--- config.mk ---
export PLATFORM = asap7
export DESIGN_NAME = vga_timing_ctrl
export DESIGN_NICKNAME = d
export VERILOG_FILES = /design/src/rtl/vga_timing_pkg.sv /design/src/rtl/vga_axis_counter.sv /design/src/rtl/vga_timing_ctrl.sv
export SDC_FILE = /design/constraint.sdc
export NUM_CORES = 1
export LEC_CHECK = 0
export ABC_AREA = 0
export BUFFER_PORTS_ARGS = -buffer_cell BUFx2_ASAP7_75t_R
export CORE_MARGIN = 2.5
export CORE_UTILIZATION = 56
export CORNER = TC
export DETAILED_ROUTE_END_ITERATION = 12
export GPL_ROUTABILITY_DRIVEN = 0
export GPL_TIMING_DRIVEN = 0
export PLACE_DENSITY_LB_ADDON = 0.08
export SYNTH_ARGS = -nofsm -noshare
export SYNTH_HDL_FRONTEND = slang
export SYNTH_SLANG_ARGS = --single-unit
--- constraint.sdc ---
# times in ps, capacitances in fF
create_clock -name PIX_CLK -period 420 [get_ports PIX_CLK]
set_input_delay 84 -clock PIX_CLK [delete_from_list [all_inputs] [get_ports PIX_CLK]]
set_output_delay 84 -clock PIX_CLK [all_outputs]
set_load 1 [all_outputs]
--- src/rtl/vga_timing_pkg.sv ---
// Shared types and mode constants for the VGA raster timing block.
// Default mode is 1024x768@60.
package vga_timing_pkg;
  localparam int COORD_W = 12;

  typedef logic [COORD_W-1:0] coord_t;

  typedef enum logic [1:0] {IDLE, RUN, STOPPING} state_e;

  localparam int MODE_H_RES    = 1024;
  localparam int MODE_H_FP     = 24;
  localparam int MODE_H_SYNC_W = 136;
  localparam int MODE_H_BP     = 160;
  localparam int MODE_V_RES    = 768;
  localparam int MODE_V_FP     = 3;
  localparam int MODE_V_SYNC_W = 6;
  localparam int MODE_V_BP     = 29;

  localparam bit SYNC_ACTIVE_LOW = 1'b0;
endpackage

--- src/rtl/vga_axis_counter.sv ---
// One raster axis: wrapping position counter with a park value, plus a sync
// flag registered from the next count so it lines up with the count it describes.
module vga_axis_counter
  import vga_timing_pkg::*;
#(
  parameter coord_t TOTAL      = coord_t'(16),
  parameter coord_t PARK       = coord_t'(8),
  parameter coord_t SYNC_START = coord_t'(10),
  parameter coord_t SYNC_END   = coord_t'(13),
  parameter bit     SYNC_POL   = 1'b0
) (
  input  logic   pix_clk,
  input  logic   rst,
  input  logic   park,
  input  logic   start,
  input  logic   inc,
  output coord_t cnt,
  output logic   wrap,
  output logic   sync
);
  coord_t cnt_nxt;

  assign wrap = (cnt == TOTAL - coord_t'(1));

  always_comb begin
    cnt_nxt = cnt;
    if (park)       cnt_nxt = PARK;
    else if (start) cnt_nxt = '0;
    else if (inc)   cnt_nxt = wrap ? '0 : cnt + coord_t'(1);
  end

  // The park value always sits before the sync window, so parking deasserts sync.
  always_ff @(posedge pix_clk) begin
    if (rst) begin
      cnt  <= PARK;
      sync <= ~SYNC_POL;
    end else begin
      cnt  <= cnt_nxt;
      sync <= (cnt_nxt >= SYNC_START && cnt_nxt < SYNC_END) ? SYNC_POL : ~SYNC_POL;
    end
  end
endmodule

--- src/rtl/vga_timing_ctrl.sv ---
// Free-running VGA raster sequencer; starts on ENABLE and only stops at the
// end of a complete frame.
module vga_timing_ctrl
  import vga_timing_pkg::*;
#(
  parameter int H_RES    = MODE_H_RES,
  parameter int H_FP     = MODE_H_FP,
  parameter int H_SYNC_W = MODE_H_SYNC_W,
  parameter int H_BP     = MODE_H_BP,
  parameter int V_RES    = MODE_V_RES,
  parameter int V_FP     = MODE_V_FP,
  parameter int V_SYNC_W = MODE_V_SYNC_W,
  parameter int V_BP     = MODE_V_BP,
  parameter bit SYNC_POL = SYNC_ACTIVE_LOW
) (
  input  logic               PIX_CLK,
  input  logic               RST,
  input  logic               ENABLE,
  output logic [COORD_W-1:0] HORIZONTAL,
  output logic [COORD_W-1:0] VERTICAL,
  output logic               H_SYNC,
  output logic               V_SYNC,
  output logic               LINE_START,
  output logic               FRAME_START,
  output logic               BUSY
);
  localparam int H_TOTAL = H_RES + H_FP + H_SYNC_W + H_BP;
  localparam int V_TOTAL = V_RES + V_FP + V_SYNC_W + V_BP;

  if (H_TOTAL > 4095 || V_TOTAL > 4095 ||
      H_RES < 1 || H_FP < 1 || H_SYNC_W < 1 || H_BP < 1 ||
      V_RES < 1 || V_FP < 1 || V_SYNC_W < 1 || V_BP < 1) begin : g_bad_mode
    $error("vga_timing_ctrl: illegal timing parameters");
  end

  state_e state;
  logic   h_wrap, v_wrap, frame_end, start, count, stop_now;

  assign frame_end = h_wrap & v_wrap;
  assign start     = (state == IDLE) & ENABLE;
  assign count     = (state != IDLE);
  assign stop_now  = (state == STOPPING) & ~ENABLE & frame_end;

  vga_axis_counter #(
    .TOTAL(coord_t'(H_TOTAL)), .PARK(coord_t'(H_RES)),
    .SYNC_START(coord_t'(H_RES + H_FP)), .SYNC_END(coord_t'(H_RES + H_FP + H_SYNC_W)),
    .SYNC_POL(SYNC_POL)
  ) u_h (
    .pix_clk(PIX_CLK), .rst(RST), .park(stop_now), .start(start), .inc(count),
    .cnt(HORIZONTAL), .wrap(h_wrap), .sync(H_SYNC)
  );

  vga_axis_counter #(
    .TOTAL(coord_t'(V_TOTAL)), .PARK(coord_t'(V_RES)),
    .SYNC_START(coord_t'(V_RES + V_FP)), .SYNC_END(coord_t'(V_RES + V_FP + V_SYNC_W)),
    .SYNC_POL(SYNC_POL)
  ) u_v (
    .pix_clk(PIX_CLK), .rst(RST), .park(stop_now), .start(start), .inc(count & h_wrap),
    .cnt(VERTICAL), .wrap(v_wrap), .sync(V_SYNC)
  );

  always_ff @(posedge PIX_CLK) begin
    if (RST) begin
      state       <= IDLE;
      BUSY        <= 1'b0;
      LINE_START  <= 1'b0;
      FRAME_START <= 1'b0;
    end else begin
      case (state)
        IDLE: begin
          state       <= ENABLE ? RUN : IDLE;
          BUSY        <= ENABLE;
          LINE_START  <= ENABLE;
          FRAME_START <= ENABLE;
        end
        default: begin
          // The last frame completes, then the counters park with no new strobe.
          if (stop_now) begin
            state       <= IDLE;
            BUSY        <= 1'b0;
            LINE_START  <= 1'b0;
            FRAME_START <= 1'b0;
          end else begin
            state       <= ENABLE ? RUN : STOPPING;
            BUSY        <= 1'b1;
            LINE_START  <= h_wrap;
            FRAME_START <= frame_end;
          end
        end
      endcase
    end
  end
endmodule

==> results.md, run 1 <==
* Share of the synthesized area in the top cell type at 0.3710
* Longest Clk Path Bufs at 2
* VDD IR max at roughly 0.0021 V
* Post-Route WL at a little over 500 µm
* M4 Usage GRT at 0.02734
* Final worst slack at 48.47 ps
* Worst path max stage delay at roughly 76 ps
* Sequential share of power at 0.570
* Synth cell types at 26
* Die W at approximately 12 µm
* Minimum clock period at 371.5 ps
* Warnings, synthesis at 1
* First-pass GRT wire length at 828 µm
* Largest net degree at the start of global routing at 11
* CP Capture Type: flip-flop
* DR vias/cell at roughly 6.3
* M2 Use GR at 0.08768
* Cells on worst reg2reg path at 7
* Final number of setup-violating endpoints at 0
* Hold_sp: ENABLE
* CTS buffer count at 5
* Clk sinks at 31
* Initial DRC Count at 29
* Drt first pass iters at 2
* Synthesis-to-layout area growth at 17.24%
* Setup Fix Bufs, Post-CTS at 0
* Final worst clock skew at ~4.7 ps
* Register area share after synthesis at 0.3710
* Worst-margin pin slew at roughly 63 ps
* GRT Total Usage at 0.04688
* Die area at ~130 µm²
* Antenna Nets Post-Route at 0
* Setup TNS at 0 ps
* I/O Pins at 32
* Endpoint, Worst Hold: state[1]
* Die Span Y at 11.60 µm
* CTS root buf: BUFx2
* Max-Cap Viols at 0
* Setup slack, reg-to-reg at 48 ps
* Via Count at roughly 1,800
* Share of layout cells above drive strength 1 at 0.3207
* GRT overflow at 0
* Worst slack, placed at 56.74 ps
* WHS at ~57 ps
* CP Data Required Time at 466 ps
* N_diodes at 0
* Power per cell area at between 5000 and 6000 mW/mm²
* FP Rows at 23
* Vias in the first global route at roughly 1,800
* Syn Inst Count at approximately 200
* Synth area leader: DFFHQNx1
* Ranking of synthesized cells by area: DFFHQNx1 (37%), XNOR2x2 (8.6%), AND3x1 (6.5%)
* CTS Hold Bufs at 0
* Critical path's most frequent cell: OR5x1
* Core area at just over 40 µm²
* H-Tree Depth at 2
* Top Usage Layer GRT: M3
* Final Hold Fails at 0
* Clk Latency, worst-skew pair at roughly 51 ps
* Post-Syn Area per Cell at between 0.1 and 0.15 µm²
* Initial core utilization at 0.6004
* Syn Std Cell Area at about 24 µm²
* RSZ-0062 raised after global routing: false
* Worst Hold Path Cells at 3
* Post-CTS Resized at 0
* Post-DP HPWL at 411.1 µm
* Total net switching power at 39.99 µW
* Worst relative slew slack at 0.8043
* Fmax at around 2.7 GHz
* Sw frac at 0.2532
* Kind of critical path: reg2reg
* Design Power at between 150 and 200 µW
* Tcrit/Tclk final at 0.8846
* Post-route M2 wirelength at about 180 µm
* Final Util at 0.7039
* Fillcell total at 230
* Port bufs at 30
* Worst R2R End: u_v.sync
* Worst-path clk slew at 31 ps
* Reg2reg start: u_v.cnt[0]
* Async SR Flop Fraction at 0
* M4 WL at 59 µm
* Int Power at approximately 120 µW
* CTS tree: done
* Startpoint Class: flip-flop
* Power share of the clock group at 0.336
* Max Slew Vio Count at 0
* Seq cells post-synth at 31
* Synth Flop Type: DFFHQNx1
* Worst EP arrival at about 420 ps
* CP max FO at 7
* Worst path slowest cell: DFFHQNx1
* Worst hold path type: in2reg
* Post-synth top cells: INVx1 (36), DFFHQNx1 (31), AND3x1 (18), OR3x1 (17), NAND2x1 (14)
* M3 global-route usage at 0.1012
* LEAKAGE at between 0.02 and 0.03 µW
* DRC errors left at 0
* M3 routed wirelength at between 200 and 300 µm
* Combinational share of power at 0.093
* Most frequent cell after synthesis: INVx1
* Syn_nets at between 200 and 250
* Status: finished, final reports clean
* Cells along the critical path: OR5x1 -> OR4x1 -> OR3x2 -> OR3x1 -> XNOR2x1 -> AO221x1 -> OR5x1
* Final net count at 239
* Routed wire per std cell at 1.799 µm
## layout make-up
class	instances	area, µm²	share of cell area
buffer	6	0.4374	0.01531
inverter	36	1.575	0.05513
tap	46	1.341	0.04696
sequential	31	9.040	0.3165
multi-input combinational	126	13.31	0.4661
clock buffer	8	0.6707	0.02348
timing repair buffer	30	2.187	0.07657
## power by group through the flow
stage,sequential (µW),clock [µW],combinational [µW]
after floorplan,93.7,0,11.4
after global placement,93.8,0,14.7
after detailed placement,93.9,0,14.9
after CTS,90.1,53.3,14.9
after global routing,90.1,56.6,15.7
final,90.1,53.1,14.7
## stage by stage
stage               cell area [µm²]  std cells
CTS                           28.56        283
global placement              27.89        275
global route                  28.56        283
detailed placement            27.89        275
finish                        28.56        283
floorplan                     24.36        199
## registers in the layout, summed over array words and instances (netlist names)
signal and count:
state 2, u_h.cnt 12, FRAME_START 1, LINE_START 1, u_h.sync 1, BUSY 1
u_v.sync 1, u_v.cnt 12
## placed cells by master, fill, tap and decap left out, drive strengths merged, types with 2 or more instances in the layout
| master | instances |
|---|---|
| BUF | 44 |
| INV | 36 |
| OAI21 | 4 |
| NAND2 | 14 |
| AND2 | 11 |
| AND4 | 4 |
| NOR2 | 7 |
| XNOR2 | 14 |
| OR3 | 18 |
| NOR3 | 2 |
| AO21 | 6 |
| AND5 | 2 |
| OR5 | 4 |
| AO221 | 4 |
| DFFHQN | 31 |
| OR4 | 7 |
| OA21 | 2 |
| AND3 | 18 |
| OR2 | 4 |
## worst max path at each step
stage | start | end | slack [ps] | cells past startpoint
final | u_v.cnt[0] | u_v.sync | 48 | 7
after global routing | u_v.cnt[0] | u_v.sync | 41 | 7
after CTS | u_v.cnt[3] | u_v.sync | 50 | 7
after detailed placement | u_v.cnt[3] | u_v.sync | 57 | 7
after global placement | u_v.cnt[0] | u_v.sync | 58 | 7
after floorplan | u_v.cnt[0] | u_v.sync | 75 | 7
## cell families after synthesis
logic type | after synthesis | synth area share
buf+inv | 42 | 0.08259
compound gates | 20 | 0.09994
simple gates | 92 | 0.3537
flops | 31 | 0.3710
xor+xnor | 14 | 0.09276
## worst max-delay path, delay by kind of cell (launching register included)
kind,cells,cell delay (ps)
simple gates,5,231
flops,1,76
compound gates,1,30
xor+xnor,1,27
## layer usage
metal	up-vias	part of all wire
M7	-	0
M5	0	0.026
M3	93	0.51
M1	737	-
M6	0	0
M2	939	0.35
M4	23	0.12
Note: power is estimated with default switching activity, not from simulation.
==> inputs of run 2 (changes only) <==
--- a/config.mk
+++ b/config.mk
@@ -7,4 +7,5 @@
 export LEC_CHECK = 0
 export ABC_AREA = 0
+export ABC_CLOCK_PERIOD_IN_PS = 420
 export BUFFER_PORTS_ARGS = -buffer_cell BUFx2_ASAP7_75t_R
 export CORE_MARGIN = 2.5
==> constraint.sdc (replaced) <==
# times in ps, capacitances in fF
create_clock -name PIX_CLK -period 420 [get_ports PIX_CLK]
set_input_delay 21 -clock PIX_CLK [delete_from_list [all_inputs] [get_ports PIX_CLK]]
set_output_delay 21 -clock PIX_CLK [all_outputs]
set_load 1 [all_outputs]
==> run 2 against run 1 <==
Net effect:
- die area stayed put
- maximum frequency is 0.10% lower
- via count is 0.39% higher
- sequential share of layout area is 0.16 points lower
- largest cell class unchanged
- wire length is 0.39% higher
- highest routed layer unchanged
- clock skew is 0.073 ps higher
- first-iteration DRC count is 6.9% higher
- non-clock buffer count is 2 higher
- count of clock-buffer cells in the layout stayed put
- final cell count is 0.71% higher
==> results.md, run 2 (synthesis results as in run 1) <==
* Status: finished, final reports clean
* Die Span Y at 11.60 µm
* CTS Hold Bufs at 2
* Post-Route WL at just over 500 µm
* Worst slack, placed at between 50 and 60 ps
* Die W at ~12 µm
* Top Registers: u_h.cnt x12, u_v.cnt x12, state x2
* Final worst slack at about 48 ps
* DRC errors left at 0
* Max-Cap Viols at 0
* Commonest cells after routing, fill and taps aside: BUFx2 (44), INVx1 (36), DFFHQNx1 (31)
* I/O Pins at 32
* Worst hold path type: in2reg
* GRT Total Usage at 0.04693
* Post-DP HPWL at 411.1 µm
* LEAKAGE at about 0.027 µW
* CP Data Required Time at between 400 and 500 ps
* Fmax at 2.689 GHz
* CTS root buf: BUFx2
* Initial DRC Count at 31
* DR vias/cell at approximately 6.3
* Combinational share of power at 0.095
* Sequential share of power at 0.569
* Worst-path clk slew at 31 ps
* Kind of critical path: reg2reg
* CP Capture Type: flip-flop
* Via Count at between 1,500 and 2,000
* Final Util at 0.7075
* N_diodes at 0
* Non-filler instance count after layout at 285
* CTS buffer count at 5
* Max Slew Vio Count at 0
* Clk Latency, worst-skew pair at about 51 ps
* Final number of setup-violating endpoints at 0
* Total net switching power at 40.03 µW
* First-pass GRT wire length at 829 µm
* Antenna Nets Post-Route at 0
* Fillcell total at 228
* Sw frac at 0.2530
* RSZ-0062 raised after global routing: false
* Initial core utilization at 0.6004
* Die area at around 130 µm²
* Setup Fix Bufs, Post-CTS at 0
* VDD IR max at roughly 0.0021 V
* Drt first pass iters at 2
* Design Power at around 160 µW
* Routed wire per std cell at 1.793 µm
* Port bufs at 30
* Setup TNS at 0 ps
* Final Hold Fails at 0
* Startpoint Class: flip-flop
* GRT overflow at 0
* Power share of the clock group at 0.335
* Clk sinks at 31
* CTS tree: done
* Placed insts at approximately 280
* Most common cell after layout, fill and taps aside: BUFx2
* Worst-margin pin slew at 62.66 ps
* Largest net degree at the start of global routing at 11
* Final net count at 241
* H-Tree Depth at 2
* Core area at 40.58 µm²
* Worst relative slew slack at 0.8042
* Worst EP arrival at around 420 ps
* CP max FO at 7
* FP Rows at 23
* Vias in the first global route at roughly 1,800
* Final worst clock skew at 4.764 ps
* Share of layout cells above drive strength 1 at 0.3264
* Minimum clock period at approximately 370 ps
* Synthesis-to-layout area growth at 17.83%
* Longest Clk Path Bufs at 2
* Int Power at about 120 µW
* Post-CTS Resized at 0
* Tcrit/Tclk final at 0.8855
* Power per cell area at approximately 5500 mW/mm²
-- run 2: cell count changes in the layout (fill, tap and decap cells not counted), sizes merged --
cell and delta:
BUF +2
-- run 2: layout make-up --
type / count / area (µm²) / share of cell area
multi-input cells: 126 / 13.31 / 0.4637
well taps: 46 / 1.341 / 0.04672
plain buffers: 6 / 0.4374 / 0.01524
flip-flops and latches: 31 / 9.040 / 0.3149
clock buffers: 8 / 0.6707 / 0.02336
inverters: 36 / 1.575 / 0.05485
repair buffers: 32 / 2.333 / 0.08126
-- run 2: through the flow --
stage / area (µm²) / hold slack (ps)
CTS: 28.71 / 8.735
global placement: 27.89 / 51.85
global route: 28.71 / 7.187
floorplan: 24.36 / 28.03
detailed placement: 27.89 / 52.84
finish: 28.71 / 9.164
-- run 2: metal layers --
layer | GRT usage | vias up | wire length, µm
M1 | - | 741 | -
M2 | 0.08793 | 934 | 181
M3 | 0.1012 | 101 | 259
M4 | 0.02734 | 23 | 57
M5 | 0.01050 | 0 | 12
M6 | 0 | 0 | 0
M7 | 0 | - | 0
-- run 2: worst paths after layout --
kind	startpoint	endpoint	slack, ps	cells past startpoint
max	u_v.cnt[0]	u_v.sync	48	7
max reg2reg	u_v.cnt[0]	u_v.sync	48	7
min reg2reg	u_h.cnt[9]	u_h.cnt[9]	69	2
min	RST	BUSY	9	3
-- run 2: worst max-delay path, stage by stage (launching register included) --
cell and delay (ps):
DFFHQNx1 76, OR5x1 55, OR4x1 42, OR3x2 46, OR3x1 42, XNOR2x1 27
AO221x1 30, OR5x1 45
-- run 2: power by group through the flow --
stage                     Sequential (µW)  Clock (µW)  Combinational (µW)
after floorplan                      93.7           0                11.4
after CTS                            90.1        53.3                15.3
after global placement               93.8           0                14.7
after detailed placement             93.9           0                14.9
after global routing                 90.1        56.6                16.0
final                                90.1        53.1                15.0
==> inputs of run 3 (changes only) <==
- ABC_AREA: 0 -> 1
- CORE_UTILIZATION: 56 -> 59
==> run 3 against run 2 <==
Net effect:
- cell area up 33%
- synthesized area up 37%
- clock power up 8.3%
- worst setup slack better by 48 ps
- non-clock buffer count down 1
- sequential cell count unchanged
- highest routed layer unchanged
==> results.md, run 3 <==
* Status: finished, final reports clean
* Worst hold path type: in2reg
* GRT overflow at 0
* CP max FO at 8
* Worst-margin pin slew at 99.19 ps
* GRT Total Usage at 0.04950
* Top Registers: u_h.cnt x12, u_v.cnt x12, state x2
* Startpoint Class: flip-flop
* Register area share after synthesis at 0.2703
* Syn Std Cell Area at about 33 µm²
* Async SR Flop Fraction at 0
* Placed insts at roughly 370
* Final number of setup-violating endpoints at 0
* VDD IR max at 0.0009852 V
* CP Capture Type: flip-flop
* CTS root buf: BUFx2
* Worst EP arrival at between 300 and 400 ps
* Drt first pass iters at 4
* Post-CTS Resized at 0
* LEAKAGE at ~0.034 µW
* Post-Route WL at between 600 and 700 µm
* Initial core utilization at 0.6157
* CP Data Required Time at approximately 460 ps
* Warnings, synthesis at 1
* DRC errors left at 0
* Top Usage Layer GRT: M2
* Post-synth top cells: INVx1 (41), NOR2x1 (37), NAND2x1 (35), DFFHQNx1 (31), OAI21x1 (19)
* M3 global-route usage at 0.09435
* Non-filler instance count after layout at roughly 380
* Via Count at between 2,000 and 2,500
* Design Power at around 170 µW
* Clk Latency, worst-skew pair at 53 ps
* Worst path max stage delay at 80 ps
* Power per cell area at between 4000 and 5000 mW/mm²
* Worst path slowest cell: DFFHQNx1
* Worst R2R End: u_v.sync
* Hold_sp: RST
* Setup TNS at 0 ps
* Worst Path Buf+Inv at 1
* Minimum clock period at between 300 and 400 ps
* Worst-path clk slew at 32 ps
* Largest net degree at the start of global routing at 11
* Syn Inst Count at between 200 and 300
* Core area at about 54 µm²
* N_diodes at 0
* Most frequent cell after synthesis: INVx1
* Initial DRC Count at 27
* Clk sinks at 31
* M2 Use GR at 0.1082
* Final Hold Fails at 0
* Synthesis-to-layout area growth at 13.73%
* Die area at 157.0 µm²
* Delay-heaviest family, CP: simple AND/OR/NAND/NOR gates
* Setup slack, reg-to-reg at between 90 and 100 ps
* Synth Flop Type: DFFHQNx1
* Syn_nets at 286
* M3 routed wirelength at 281 µm
* M4 WL at between 50 and 60 µm
* CTS buffer count at 5
* Ranking of synthesized cells by area: DFFHQNx1 (27%), NOR2x1 (9.7%), NAND2x1 (9.2%)
* Antenna Nets Post-Route at 0
* Final worst clock skew at 4.637 ps
* Fmax at about 3.1 GHz
* I/O Pins at 32
* Longest Clk Path Bufs at 2
* Port bufs at 30
* Kind of critical path: reg2reg
* CTS tree: done
* M4 Usage GRT at 0.02307
* Synth area leader: DFFHQNx1
* Max-Cap Viols at 0
* Die Span Y at around 13 µm
* First-pass GRT wire length at slightly below 1 mm
* Worst Hold Path Cells at 3
* Tcrit/Tclk final at 0.7720
* Reg2reg start: u_h.cnt[7]
* Cells along the critical path: NAND2x2 -> INVx2 -> NAND3x2 -> NOR3x1 -> AOI21x1 -> NAND2x2 -> AOI21x1 -> NOR3x1 -> NAND3x1
* Die W at roughly 13 µm
* Post-route M2 wirelength at around 250 µm
* Worst relative slew slack at 0.6900
* Share of the synthesized area in the top cell type at 0.2703
* Max Slew Vio Count at 0
* Vias in the first global route at about 2,100
* Post-Syn Area per Cell at approximately 0.12 µm²
* Routed wire per std cell at around 1.6 µm
* Cells on worst reg2reg path at 9
* RSZ-0062 raised after global routing: false
* Final net count at roughly 330
* Endpoint, Worst Hold: u_h.cnt[10]
* DR vias/cell at ~6.0
* Most common cell after layout, fill and taps aside: INVx1
* Synth cell types at 26
* H-Tree Depth at 2
* Seq cells post-synth at 31
* Post-DP HPWL at between 500 and 600 µm
* Commonest cells after routing, fill and taps aside: INVx1 (41), BUFx2 (40), NOR2x1 (37)
* Share of layout cells above drive strength 1 at 0.3168
* FP Rows at 27
run 3: cell count changes after synthesis, moves of 11 or more:
cell     change
NOR2x1      +30
NAND2x1     +21
OR3x1       -17
OAI21x1     +15
NAND3x1     +13
XNOR2x2     -12
AOI21x1     +11
run 3: final cells by class:
cell class | instances | area [µm²]
flip-flops and latches | 31 | 9.040
plain buffers | 5 | 0.3937
clock buffers | 7 | 0.6853
fillers | 320 | 16.29
inverters | 55 | 2.814
well taps | 54 | 1.575
multi-input cells | 192 | 21.20
repair buffers | 32 | 2.333
run 3: worst max-delay path by stage:
stage	start	end	cells after the start
2_1_floorplan	u_h.cnt[7]	u_v.sync	9
3_3_place_gp	u_h.cnt[7]	u_v.sync	9
3_5_place_dp	u_h.cnt[7]	u_v.sync	9
4_1_cts	u_h.cnt[7]	u_v.sync	9
5_1_grt	u_h.cnt[4]	u_v.sync	10
6_report	u_h.cnt[7]	u_v.sync	9
run 3: what timing repair did:
| item | CTS | global route |
|---|---|---|
| setup buffers | 0 | 0 |
| endpoints found under the setup margin | 0 | 0 |
| hold endpoints to repair | 4 | 0 |
| hold buffers | 2 | 0 |
run 3: per-layer routing:
layer | part of all wire | vias up
M1 | - | 951
M7 | 0 | -
M4 | 0.089 | 25
M2 | 0.41 | 1194
M6 | 0 | 0
M5 | 0.035 | 0
M3 | 0.46 | 74
run 3: logic make-up after synthesis:
kind of cell / synth area share
AOI/OAI and AO/OA: 0.1504
xor gates and xnor gates: 0.004795
buffers and inverters: 0.09590
DFF: 0.2703
and+or+nand+nor: 0.4786
run 3: where the power goes:
| group | leakage [µW] | internal, µW | total (µW) | switching, µW |
|---|---|---|---|---|
| registers | 0.00683 | 88.5 | 89.9 | 1.43 |
| clock network | 0.000784 | 26.3 | 57.5 | 31.1 |
| logic | 0.0262 | 7.98 | 22.1 | 14.1 |
| total | 0.0338 | 123 | 170 | 46.7 |
run 3: worst min-delay path, delay by kind of cell:
family | cells | cell delay (ps)
buffers and inverters | 2 | 39
AND/OR/NAND/NOR | 1 | 25
run 3: through the flow:
step	utilization	hold slack (ps)	instance area (µm²)	setup WS, ps
after global routing	0.7002	13.24	38.04	85.93
after global placement	0.6849	57.08	37.21	98.31
after floorplan	-	37.55	33.45	122.5
after CTS	0.7002	13.95	38.04	96.74
final	0.7002	14.26	38.04	95.78
after detailed placement	0.6849	58.45	37.21	99.34
